--- src/rtl/int2flt_sequencer.sv ---
// int2flt_sequencer: streams 16-bit integers through the int2flt core via its data memory and returns float16 results
module int2flt_sequencer #(
  parameter int START_CYCLES = 2,
  parameter int TIMEOUT = 1023
) (
  input  logic        clk,
  input  logic        reset,
  input  logic        in_valid,
  output logic        in_ready,
  input  logic [15:0] in_data,
  output logic        mem_we,
  output logic [7:0]  mem_addr,
  output logic [7:0]  mem_wdata,
  input  logic [7:0]  mem_rdata,
  output logic        core_start,
  input  logic        core_done,
  output logic        out_valid,
  input  logic        out_ready,
  output logic [15:0] out_data,
  output logic        out_timeout,
  output logic [15:0] conv_count
);
  localparam int SW = $clog2(START_CYCLES + 1);
  localparam int WW = $clog2(TIMEOUT + 1);
  localparam logic [SW-1:0] ST_LAST = SW'(START_CYCLES - 1);
  localparam logic [WW-1:0] WD_LAST = WW'(TIMEOUT - 1);
  typedef enum logic [2:0] {IDLE, WR_LO, WR_HI, START, WAIT, RD_LO, RD_HI, OUT} state_t;
  state_t state_q, state_d;
  logic [15:0] data_q, data_d, res_q, res_d, cnt_q, cnt_d;
  logic to_q, to_d;
  logic [SW-1:0] st_q, st_d;
  logic [WW-1:0] wd_q, wd_d;
  always_ff @(posedge clk or posedge reset) begin
    if (reset) begin
      state_q <= IDLE;
      data_q <= '0;
      res_q <= '0;
      cnt_q <= '0;
      to_q <= 1'b0;
      st_q <= '0;
      wd_q <= '0;
    end else begin
      state_q <= state_d;
      data_q <= data_d;
      res_q <= res_d;
      cnt_q <= cnt_d;
      to_q <= to_d;
      st_q <= st_d;
      wd_q <= wd_d;
    end
  end
  always_comb begin
    state_d = state_q;
    data_d = data_q;
    res_d = res_q;
    cnt_d = cnt_q;
    to_d = to_q;
    st_d = st_q;
    wd_d = wd_q;
    case (state_q)
      IDLE: if (in_valid) begin
        state_d = WR_LO;
        data_d = in_data;
        res_d = '0;
        to_d = 1'b0;
      end
      WR_LO: state_d = WR_HI;
      WR_HI: begin
        state_d = START;
        st_d = '0;
      end
      // done is not looked at here: it may still be high from the previous run
      START: if (st_q == ST_LAST) begin
        state_d = WAIT;
        wd_d = '0;
      end else st_d = st_q + 1'b1;
      WAIT: if (core_done) state_d = RD_LO;
      else if (wd_q == WD_LAST) begin
        state_d = OUT;
        to_d = 1'b1;
        res_d = '0;
      end else wd_d = wd_q + 1'b1;
      RD_LO: begin
        res_d[7:0] = mem_rdata;
        state_d = RD_HI;
      end
      RD_HI: begin
        res_d[15:8] = mem_rdata;
        cnt_d = cnt_q + 1'b1;
        state_d = OUT;
      end
      OUT: if (out_ready) state_d = IDLE;
      default: state_d = IDLE;
    endcase
  end
  assign in_ready = (state_q == IDLE) && !reset;
  assign mem_we = (state_q == WR_LO) || (state_q == WR_HI);
  assign mem_addr = (state_q == WR_HI) ? 8'd1 : (state_q == RD_LO) ? 8'd2 : (state_q == RD_HI) ? 8'd3 : 8'd0;
  assign mem_wdata = (state_q == WR_LO) ? data_q[7:0] : (state_q == WR_HI) ? data_q[15:8] : 8'd0;
  assign core_start = state_q == START;
  assign out_valid = state_q == OUT;
  assign out_data = res_q;
  assign out_timeout = to_q;
  assign conv_count = cnt_q;
endmodule

--- config.mk ---
export PLATFORM = asap7
export DESIGN_NAME = int2flt_sequencer
export DESIGN_NICKNAME = d
export VERILOG_FILES = /design/src/rtl/int2flt_sequencer.sv
export SDC_FILE = /design/constraint.sdc
export NUM_CORES = 1
export LEC_CHECK = 0
export ABC_AREA = 1
export BUFFER_PORTS_ARGS = -buffer_cell BUFx2_ASAP7_75t_R
export CAP_MARGIN = 15
export CORE_ASPECT_RATIO = 1.4
export CORE_UTILIZATION = 40
export CORNER = TC
export DETAILED_ROUTE_END_ITERATION = 6
export GPL_TIMING_DRIVEN = 0
export SETUP_SLACK_MARGIN = 2.0
export SLEW_MARGIN = 0
export SYNTH_ARGS = -nofsm -noshare
export SYNTH_HDL_FRONTEND = slang
export SYNTH_SLANG_ARGS = --single-unit
export TNS_END_PERCENT = 30
--- constraint.sdc ---
# times in ps, capacitances in fF
create_clock -name clk -period 297 [get_ports clk]
set_clock_uncertainty 20 [all_clocks]
set_input_delay 29.7 -clock clk [delete_from_list [all_inputs] [get_ports clk]]
set_output_delay 29.7 -clock clk [all_outputs]
set_load 3 [all_outputs]
# After elaboration in Yosys (flattened, before gate mapping)
# Cells that the tools add are included.
word_totals:
  inputBits: 29
  output_inout_bits: 53
  reg_bits: 64
classes:
  eq_ne: 17
  n_mux: 26
  n_reduce_logical: 16
  n_addsub: 3
ops:
  columns: ["op", "n"]
  rows:
  - ["2-to-1 mux 16 bit", 3]
  - ["one-hot mux 8 bit (3 select lines)", 2]
  - ["2-to-1 mux 10 bit", 3]
  - ["one-hot mux 3 bit (8 select lines)", 1]
  - ["one-hot mux 10 bit (2 select lines)", 1]
  - ["AND reduction 4 bit", 5]
  - ["adder 16 x 1 -> 16 bit (second input constant)", 1]
  - ["2-to-1 mux 8 bit", 2]
  - ["2-to-1 mux 3 bit", 5]
  - ["equality test 3 bit (second input constant)", 4]
  - ["adder 10 x 1 -> 10 bit (second input constant)", 1]
  - ["equality test 10 bit (second input constant)", 1]
  - ["inequality test 2 bit (second input constant)", 5]
  - ["2-to-1 mux 2 bit", 4]
  - ["equality test 3 x 2 -> 1 bit (second input constant)", 2]
  - ["nonzero test 2 bit", 3]
  - ["nonzero test 3 bit", 2]
  - ["inequality test 2 x 1 -> 1 bit (second input constant)", 2]
  - ["one-hot mux 2 bit (2 select lines)", 1]
  - ["AND reduction 2 bit", 2]
  - ["equality test 3 x 1 -> 1 bit (second input constant)", 1]
  - ["zero test 3 bit", 1]
  - ["2-to-1 mux 1 bit", 3]
  - ["inequality test 3 bit (second input constant)", 1]
  - ["6 further kinds", 6]

# Longest topological paths before layout
# Gate-level depths: netlist of the first run.
logic_depth:
  depth_word: 4
  ltp_mapped: 10
  mapped_depth_nobuf: 8

# Worst setup path before layout of the first run
# Ideal clock, no wire load.
synth_timing:
  path_type: "input -> output"
  from: "in reset"
  to: "out in_ready"
  required_time_ps: 247.3
  arrival_time_ps: 279.5
  path_slack_ps: -32.2
  n_path_buf: 0
  stages: 2
  path_cell_list: "INVx1 > AND2x2"
synth_via:
  elab_chain_len: 2
synth_rtl:
  columns: ["element", "line_no", "text"]
  rows:
  - ["start, declared", "7", "input logic reset,"]
  - ["zero test 1 bit", "96", "assign in_ready = (state_q == IDLE) && !reset;"]
  - ["logical AND 1 bit", "96", null]
  - ["end, declared", "9", "output logic in_ready,"]
# No other way between the ends.

# Worst setup path in the final report of the first run
layout_timing:
  from: "reg state_q[0]"
  to: "out in_ready"
layout_via:
  elab_chain_len: 2
layout_rtl:
  columns: ["element", "line_no", "text"]
  rows:
  - ["start, declared", "28", "state_t state_q, state_d;"]
  - ["start signal, assigned", "43", "state_q <= state_d;"]
  - ["zero test 3 bit", "96", null]
  - ["logical AND 1 bit", "96", null]
# No other way between the ends.

==> impl_metrics.json, run 1 <==
{
  "syn-instance-count": 391,
  "grt_setup_unrepaired": "true",
  "critical_path.startpoint_type": "register",
  "grt_pass1_vias": 4115,
  "ios": 82,
  "crit_arrival_ps": 257,
  "layout_common_cells": "129 x BUFx2, 71 x INVx1, 64 x DFFASRHQNx1, 64 x TIEHIx1, 39 x NAND2x1",
  "nets": 651,
  "drive_above_1_share_pct": 37.80,
  "core_um2": 131.9,
  "grt_usage_pct": 7.866,
  "die-area_um2": 185.9,
  "die_height_um": 15.74,
  "multi_input_area_um2": 25.30,
  "regArea_um2": 24.26,
  "die_w_um": 11.81,
  "syn_to_final_growth_pct": 39.37,
  "place_ws_ps": -18.75,
  "wl_um": 1165,
  "maxCapViolCount": 0,
  "post_drt_wl_per_cell_um": 1.602,
  "period_share_pct": 103.2,
  "clock_sinks": 64,
  "grt_pass1_wl_um": 1870,
  "layout_commonest_cell": "BUFx2",
  "vias": 4175,
  "grt_use_m2_pct": 15.24,
  "drt-vias-per-instance": 5.743,
  "antenna_cells": 0,
  "grt_max_degree": 66,
  "root_buffer": "BUFx4",
  "fin_area_um2": 75.15,
  "clkSlewWorstSetupHoldPaths_ps": 22,
  "cts_inserted_buffers": 9,
  "htree_levels": 3,
  "syn_area_per_cell_um2": 0.1379,
  "drt_iter0_drc": 79,
  "status": "complete, but fails checks",
  "synth_top_flop_cell": "DFFASRHQNx1",
  "synth_area_leaders": "DFFASRHQNx1 45%, OAI21x1 7.4%, NAND2x1 6.7%, INVx1 6.1%, NOR2x1 4.4%",
  "drc": 0,
  "synth_seq_cells": 64,
  "hold_class": "in2reg",
  "synthDominantCellAreaShare_pct": 45.00,
  "fillers": 747,
  "async_reset_ff_share_pct": 100.0,
  "fmax_ghz": 3.261,
  "drtPass1Iterations": 2,
  "clockBufferDepth": 2,
  "grt_most_used_layer": "M3",
  "p_leak_nw": 57.44,
  "place_hpwl_um": 844.2,
  "violations": "negative setup slack",
  "peakVddDrop_mv": 5.204,
  "fp-row-count": 50,
  "place.gp.congestion": 0.5680,
  "port_buffers": 74,
  "dp_cells": 633,
  "m4WireLength_um": 81,
  "grt_use_m3_pct": 17.37,
  "synth_area_um2": 53.92,
  "m2_length_um": 384,
  "seq_area_frac_synth_pct": 45.00,
  "worst_pin_slew_ps": 292.9,
  "netlist.top_cell.by_area": "DFFASRHQNx1",
  "place_area_um2": 65.22,
  "fin_ws_ps": -9.638,
  "start_util_pct": 40.86,
  "synth_cell_type_count": 31,
  "critical_path_class": "reg2out",
  "r2r_slack_ps": -1,
  "dr_wl_m3_um": 629,
  "clk_latency_ps": 61,
  "antenna_left": 0,
  "pwr_density_cell_nw_per_um2": 17280,
  "yosysWarnings": 1,
  "crit_path_end_kind": "output pin",
  "critical_path.max_fanout": 9,
  "m4_usage_pct": 2.250,
  "period_needed_ps": 306.6,
  "hold_viol_final": 0,
  "required_ps": 247,
  "cts_tree": "done",
  "setup_violations": 19,
  "slew_viol_final": 0,
  "layout.cells.non_filler": 727,
  "grt_overflow": 0,
  "slew_headroom_pct": 8.468
}
==> flip-flops by register name (all words and copies together), names as in the netlist <==
register / flops
wd_q: 10
out_data: 16
conv_count: 16
data_q: 16
st_q: 2
out_timeout: 1
state_q: 3
==> power by group <==
group          switching, mW  internal (mW)
Sequential            0.0503          0.313
Clock                 0.0879          0.112
Combinational          0.411          0.323
Total                  0.549          0.749
==> metal layers <==
layer	up-vias	part of all wire, %
M1	1627	-
M2	2286	33
M3	185	54
M4	77	7.0
M5	0	6.1
M6	0	0
M7	-	0
==> Yosys cell counts, types with 2 or more instances <==
library cell / count
AND2x2: 8
XOR2x2: 12
OA21x2: 6
NAND2x2: 3
AO32x1: 8
NOR3x1: 7
NOR2x1: 27
BUFx3: 4
AOI21x1: 11
DFFASRHQNx1: 64
BUFx6f: 2
OAI21x1: 34
OAI22x1: 4
NAND3x1: 11
INVx1: 75
BUFx2: 13
INVx2: 3
AOI211x1: 2
OR4x1: 2
AO21x1: 21
AND3x1: 24
NAND2x1: 41
==> worst max-delay path, stage by stage, from the launching register on <==
cell	delay, ps
DFFASRHQNx1	62
BUFx6f	25
NAND2x2	16
NOR2x2	13
BUFx6f	20
BUFx12f	18
AND2x4	19
BUFx6f	19
==> layout make-up <==
class / instances / share of cell area [%]
buffer: 19 / 2.794
clock buffer: 15 / 2.425
clock inverter: 1 / 0.09701
inverter: 80 / 4.928
multi-input combinational: 228 / 33.66
sequential: 64 / 32.29
tap: 100 / 3.880
tie: 70 / 4.075
timing repair buffer: 150 / 15.85
==> stage by stage <==
| step | hold slack (ps) | setup TNS (ps) | utilization (%) | power [mW] |
|---|---|---|---|---|
| 2_1_floorplan | 16.91 | 0 | - | 0.8264 |
| 6_report | 4.128 | -81.16 | 56.95 | 1.298 |
| 4_1_cts | 2.088 | -159.0 | 56.17 | 1.275 |
| 3_3_place_gp | 36.23 | -349.1 | 49.43 | 0.9495 |
| 3_5_place_dp | 36.54 | -451.2 | 49.43 | 0.9555 |
| 5_1_grt | 1.247 | -429.3 | 56.95 | 1.350 |
==> kinds of logic (layout without fill, tap and decap cells) <==
| logic type | count (synthesis) | after routing | share of synthesized area, % |
|---|---|---|---|
| flops | 64 | 64 | 45.00 |
| xor+xnor | 13 | 13 | 3.867 |
| other cells | 2 | 70 | 0.1622 |
| compound gates | 87 | 87 | 17.96 |
| buf+inv | 99 | 265 | 9.654 |
| simple gates | 126 | 128 | 23.36 |
==> repair_timing <==
action | in CTS | in global routing
resized for setup | 41 | 10
setup buffers | 15 | 5
hold buffers | 55 | 0
cloned | 1 | 2
endpoints found under the setup margin | 42 | 48
pin swaps | 17 | 9
hold endpoints to repair | 36 | 0
==> path summary, 6_finish.rpt <==
| check | from | to | cells after the start |
|---|---|---|---|
| hold / removal | mem_rdata[2] | out_data[10] | 5 |
| min in group asynchronous | reset | conv_count[9] | 2 |
| max in group asynchronous | reset | out_data[4] | 2 |
| setup / recovery | state_q[0] | in_ready | 7 |
| setup reg to reg | state_q[0] | out_data[2] | 10 |
| hold reg to reg | out_data[7] | out_data[7] | 1 |
Note: power is estimated with default switching activity, not from simulation.
==> run 2, diff against run 1 <==
--- a/config.mk
+++ b/config.mk
@@ -9,7 +9,7 @@
 export BUFFER_PORTS_ARGS = -buffer_cell BUFx2_ASAP7_75t_R
 export CAP_MARGIN = 15
 export CORE_ASPECT_RATIO = 1.4
-export CORE_UTILIZATION = 40
+export CORE_UTILIZATION = 35
 export CORNER = TC
 export DETAILED_ROUTE_END_ITERATION = 6
 export GPL_TIMING_DRIVEN = 0
==> impl_metrics.json, run 2 (synthesized netlist as in run 1, its figures left out) <==
{
  "r2r_slack_ps": 2,
  "power_frac_seq_pct": 27.3,
  "hold_class": "in2reg",
  "grt_pass1_wl_um": 1895,
  "startpoint": "state_q[0]",
  "power_switching_uw": 563.5,
  "cts_tree": "done",
  "violations": "negative setup slack",
  "worstPathCellList": "BUFx6f -> BUFx6f -> AND3x4 -> AO32x1 -> BUFx3",
  "core_um2": 152.0,
  "crit_arrival_ps": 256,
  "critical_path.max_fanout": 5,
  "m4WireLength_um": 66,
  "nets": 658,
  "critical_path.startpoint_type": "register",
  "grt_overflow": 0,
  "slew_viol_final": 0,
  "required_ps": 247,
  "hold_viol_final": 0,
  "clkSlewWorstSetupHoldPaths_ps": 22,
  "syn_to_final_growth_pct": 41.67,
  "antenna_left": 0,
  "drtPass1Iterations": 3,
  "critical_path_class": "reg2out",
  "root_buffer": "BUFx4",
  "clockBufferDepth": 2,
  "layout_common_cells": "127 x BUFx2, 71 x INVx1, 64 x DFFASRHQNx1, 64 x TIEHIx1, 39 x NAND2x1",
  "clkPwrFrac_pct": 15.0,
  "p_comb_share_pct": 57.7,
  "r2r-start": "state_q[0]",
  "m2_length_um": 390,
  "r2r_cells": 10,
  "fmax_ghz": 3.272,
  "wl_um": 1138,
  "clk_latency_ps": 61,
  "pwr_density_cell_nw_per_um2": 17410,
  "antenna_cells": 0,
  "cp-endpoint": "mem_wdata[0]",
  "cts_inserted_buffers": 9,
  "grt_max_degree": 66,
  "switching_share_pct": 42.37,
  "vias": 4164,
  "drt-vias-per-instance": 5.612,
  "start_util_pct": 35.48,
  "cp.depth": 5,
  "die_height_um": 16.69,
  "drive_above_1_share_pct": 38.96,
  "post_drt_wl_per_cell_um": 1.534,
  "p_leak_nw": 58.66,
  "worst_pin_slew_ps": 292.6,
  "dp_cells": 641,
  "grt_usage_pct": 6.999,
  "timing.rr.end": "wd_q[3]",
  "drt_iter0_drc": 89,
  "period_needed_ps": 305.7,
  "slew_headroom_pct": 8.570,
  "critPathTopFamily": "buffers and inverters",
  "fp-row-count": 54,
  "layout.cells.non_filler": 742,
  "die_w_um": 12.49,
  "internal-power_uw": 766.5,
  "status": "complete, but fails checks",
  "peakVddDrop_mv": 7.783,
  "crit_path_end_kind": "output pin",
  "maxCapViolCount": 0,
  "dr_wl_m3_um": 620,
  "place_hpwl_um": 818.2,
  "clock_sinks": 64,
  "period_share_pct": 102.9,
  "port_buffers": 74,
  "ios": 82,
  "postLayoutCoreUtil_pct": 50.27,
  "grt_setup_unrepaired": "true",
  "drc": 0,
  "grt_pass1_vias": 4183,
  "layout_commonest_cell": "BUFx2",
  "htree_levels": 3,
  "setup_violations": 10,
  "critPathMostFrequentCell": "BUFx6f",
  "cp_slowest_cell": "DFFASRHQNx1",
  "max_stage_delay_ps": 62,
  "place.gp.congestion": 0.5067,
  "die-area_um2": 208.4,
  "cp_num_buf_inv": 3,
  "fin_ws_ps": -8.661
}
[run 2: changes by cell type in the layout (fill, tap and decap cells not counted), sizes merged]
cell / delta
INV: +2
BUF: +6
NOR2: -1
[run 2: how the worst min path moves through the flow]
stage / slack [ps] / cells after the start / endpoint / startpoint
detailed placement: 37 / 1 / out_data[1] / out_data[1]
global route: 2 / 5 / out_data[14] / mem_rdata[6]
global placement: 36 / 1 / out_data[1] / out_data[1]
finish: 3 / 5 / out_data[15] / mem_rdata[7]
CTS: 1 / 5 / out_data[4] / mem_rdata[4]
floorplan: 17 / 2 / out_data[0] / mem_rdata[0]
[run 2: power by group through the flow]
stage,sequential (mW),combinational [mW],clock [mW]
3_5_place_dp,0.374,0.581,0
2_1_floorplan,0.367,0.460,0
4_1_cts,0.364,0.726,0.203
3_3_place_gp,0.373,0.579,0
6_report,0.363,0.767,0.200
5_1_grt,0.368,0.802,0.211
[run 2: worst reg2reg max path, delay by kind of cell (launching register included)]
kind,cells,stage delay [ps]
simple gates,4,97
compound gates,2,25
buf+inv,4,86
flops,1,60
[run 2: area by class of cell]
class	instances	area, um2
buffer	19	2.216
clock buffer	13	1.604
clock inverter	3	0.2479
fill	836	75.57
inverter	80	3.776
multi-input combinational	227	25.53
sequential	64	24.26
tap	108	3.149
tie	70	3.062
timing repair buffer	158	12.54
[run 2: routing by layer]
layer  GRT usage (%)  share of wire [%]  vias to the layer above
M1                 -                  -                     1638
M2             14.38                 34                     2272
M3             15.05                 54                      182
M4             1.779                5.8                       70
M5             2.824                5.3                        2
M6                 0                  0                        0
M7                 0                  0                        -
[run 2: metrics by stage]
step / TNS (ps) / power (mW) / cell area, um2 / setup slack [ps] / hold slack, ps
finish: -63.78 / 1.330 / 76.38 / -8.661 / 3.281
global route: -213.6 / 1.381 / 76.38 / -17.87 / 2.404
CTS: -82.80 / 1.293 / 74.98 / -8.356 / 1.416
detailed placement: -434.0 / 0.9547 / 65.45 / -20.06 / 37.19
global placement: -370.5 / 0.9517 / 65.45 / -17.99 / 36.47
floorplan: 0 / 0.8264 / 56.91 / 9.771 / 16.91
[run 2: repair_timing]
action                                 in CTS  in global routing
setup buffers                              19                 10
gates resized for setup                    49                 11
hold buffers                               55                  0
pin swaps                                  15                 13
gates cloned                                1                  0
setup endpoints to repair                  41                 43
endpoints found under the hold margin      36                  0
==> run 3, diff against run 2 <==
--- a/config.mk
+++ b/config.mk
@@ -13,7 +13,7 @@
 export CORNER = TC
 export DETAILED_ROUTE_END_ITERATION = 6
 export GPL_TIMING_DRIVEN = 0
-export SETUP_SLACK_MARGIN = 2.0
+export SETUP_SLACK_MARGIN = 15.0
 export SLEW_MARGIN = 0
 export SYNTH_ARGS = -nofsm -noshare
 export SYNTH_HDL_FRONTEND = slang
==> impl_metrics.json, run 3 (synthesized netlist as in run 1, its figures left out) <==
{
  "grt_overflow": 0,
  "die_w_um": 12.49,
  "fmax_ghz": 3.297,
  "start_util_pct": 35.48,
  "slew_headroom_pct": 78.69,
  "p_comb_share_pct": 59.2,
  "required_ps": 247,
  "cts_tree": "done",
  "clkPwrFrac_pct": 13.7,
  "drt_iter0_drc": 76,
  "clkSlewWorstSetupHoldPaths_ps": 22,
  "internal-power_uw": 767.3,
  "clock_sinks": 64,
  "syn_to_final_growth_pct": 44.56,
  "critical_path_class": "reg2out",
  "timing.rr.end": "wd_q[7]",
  "grt_pass1_wl_um": 1904,
  "period_share_pct": 102.1,
  "antenna_cells": 0,
  "place.gp.congestion": 0.5102,
  "core_um2": 152.0,
  "nets": 667,
  "r2r_slack_ps": 5,
  "port_buffers": 74,
  "fp-row-count": 54,
  "grt_setup_unrepaired": "true",
  "place_ws_ps": -18.68,
  "antenna_left": 0,
  "maxCapViolCount": 0,
  "die_height_um": 16.69,
  "grt_usage_pct": 7.098,
  "pwr_density_cell_nw_per_um2": 17230,
  "postLayoutCoreUtil_pct": 51.30,
  "drt-vias-per-instance": 5.586,
  "crit_path_end_kind": "output pin",
  "min_to": "out_data[12]",
  "hp-start": "mem_rdata[4]",
  "slew_viol_final": 0,
  "violations": "negative setup slack",
  "critical_path.max_fanout": 6,
  "drc": 0,
  "die-area_um2": 208.4,
  "crit_arrival_ps": 254,
  "hold_viol_final": 0,
  "drive_above_1_share_pct": 39.97,
  "fin_ws_ps": -6.341,
  "layout_common_cells": "128 x BUFx2, 71 x INVx1, 64 x DFFASRHQNx1, 64 x TIEHIx1, 38 x NAND2x1",
  "hold_class": "in2reg",
  "cts_inserted_buffers": 9,
  "clockBufferDepth": 2,
  "hold_depth": 5,
  "place_hpwl_um": 829.9,
  "grt_max_degree": 66,
  "ios": 82,
  "status": "complete, but fails checks",
  "grt_pass1_vias": 4213,
  "r2r-start": "state_q[0]",
  "period_needed_ps": 303.3,
  "layout_commonest_cell": "BUFx2",
  "worst_pin_slew_ps": 68.21,
  "power_frac_seq_pct": 27.1,
  "r2r_cells": 9,
  "vias": 4195,
  "critical_path.startpoint_type": "register",
  "switching_share_pct": 42.85,
  "power_mw": 1.343,
  "wl_um": 1168,
  "setup_tns_ps": -44.12,
  "drtPass1Iterations": 3,
  "peakVddDrop_mv": 8.168,
  "post_drt_wl_per_cell_um": 1.555,
  "hold-worst-slack_ps": 2.534,
  "clk_latency_ps": 62,
  "p_leak_nw": 61.49,
  "power_switching_uw": 575.3,
  "root_buffer": "BUFx4",
  "setup_violations": 9,
  "htree_levels": 3
}
run 3: cell count changes in the layout (fill, tap and decap cells not counted), sizes merged:
cell,previous run,this run
BUF,190,198
INV,83,84
run 3: power groups by stage:
stage                     Sequential (mW)  Combinational, mW  Clock, mW
final                               0.363              0.795      0.184
after global placement              0.373              0.579          0
after detailed placement            0.374              0.583          0
after CTS                           0.364              0.755      0.188
after floorplan                     0.367              0.460          0
after global routing                0.368              0.833      0.196
run 3: cell type report:
cell class | instances | area [um2]
repair buffers | 167 | 14.01
fillers | 816 | 74.01
well taps | 108 | 3.149
multi-input cells | 227 | 25.72
clock inverters | 4 | 0.3208
plain buffers | 19 | 2.245
tie cells | 70 | 3.062
flip-flops and latches | 64 | 24.26
clock buffers | 12 | 1.371
inverters | 80 | 3.805
run 3: metal layers:
layer | track usage [%] | wire, um | vias to the layer above
M5 | 2.747 | 58 | 0
M2 | 14.18 | 389 | 2288
M7 | 0 | 0 | -
M1 | - | - | 1656
M6 | 0 | 0 | 0
M3 | 15.52 | 653 | 177
M4 | 1.994 | 67 | 74
run 3: per-stage QoR:
stage / cell area, um2 / cells
floorplan: 56.91 / 459
global placement: 65.45 / 641
detailed placement: 65.45 / 641
CTS: 75.77 / 737
global route: 77.94 / 751
finish: 77.94 / 751
run 3: how the worst max path moves through the flow:
stage                     startpoint            to  cells past startpoint
after floorplan           state_q[1]       wd_q[8]                      7
after global placement    state_q[1]  out_data[11]                      6
after detailed placement  state_q[1]   out_data[2]                      6
after CTS                 state_q[0]  mem_wdata[0]                      5
after global routing      state_q[1]  mem_wdata[0]                      5
final                     state_q[2]  mem_wdata[0]                      5
run 3: timing repair:
| action | CTS | global route |
|---|---|---|
| hold endpoints to repair | 36 | 14 |
| pin swaps | 20 | 17 |
| resized for setup | 57 | 14 |
| setup endpoints to repair | 54 | 58 |
| setup buffers | 24 | 8 |
| gates cloned | 1 | 1 |
| hold buffers | 55 | 3 |
run 3: critical path, stage by stage, from the launching register on:
cell	delay, ps
DFFASRHQNx1	63
BUFx6f	26
BUFx12f	19
AND3x4	27
AO32x1	32
BUFx3	22
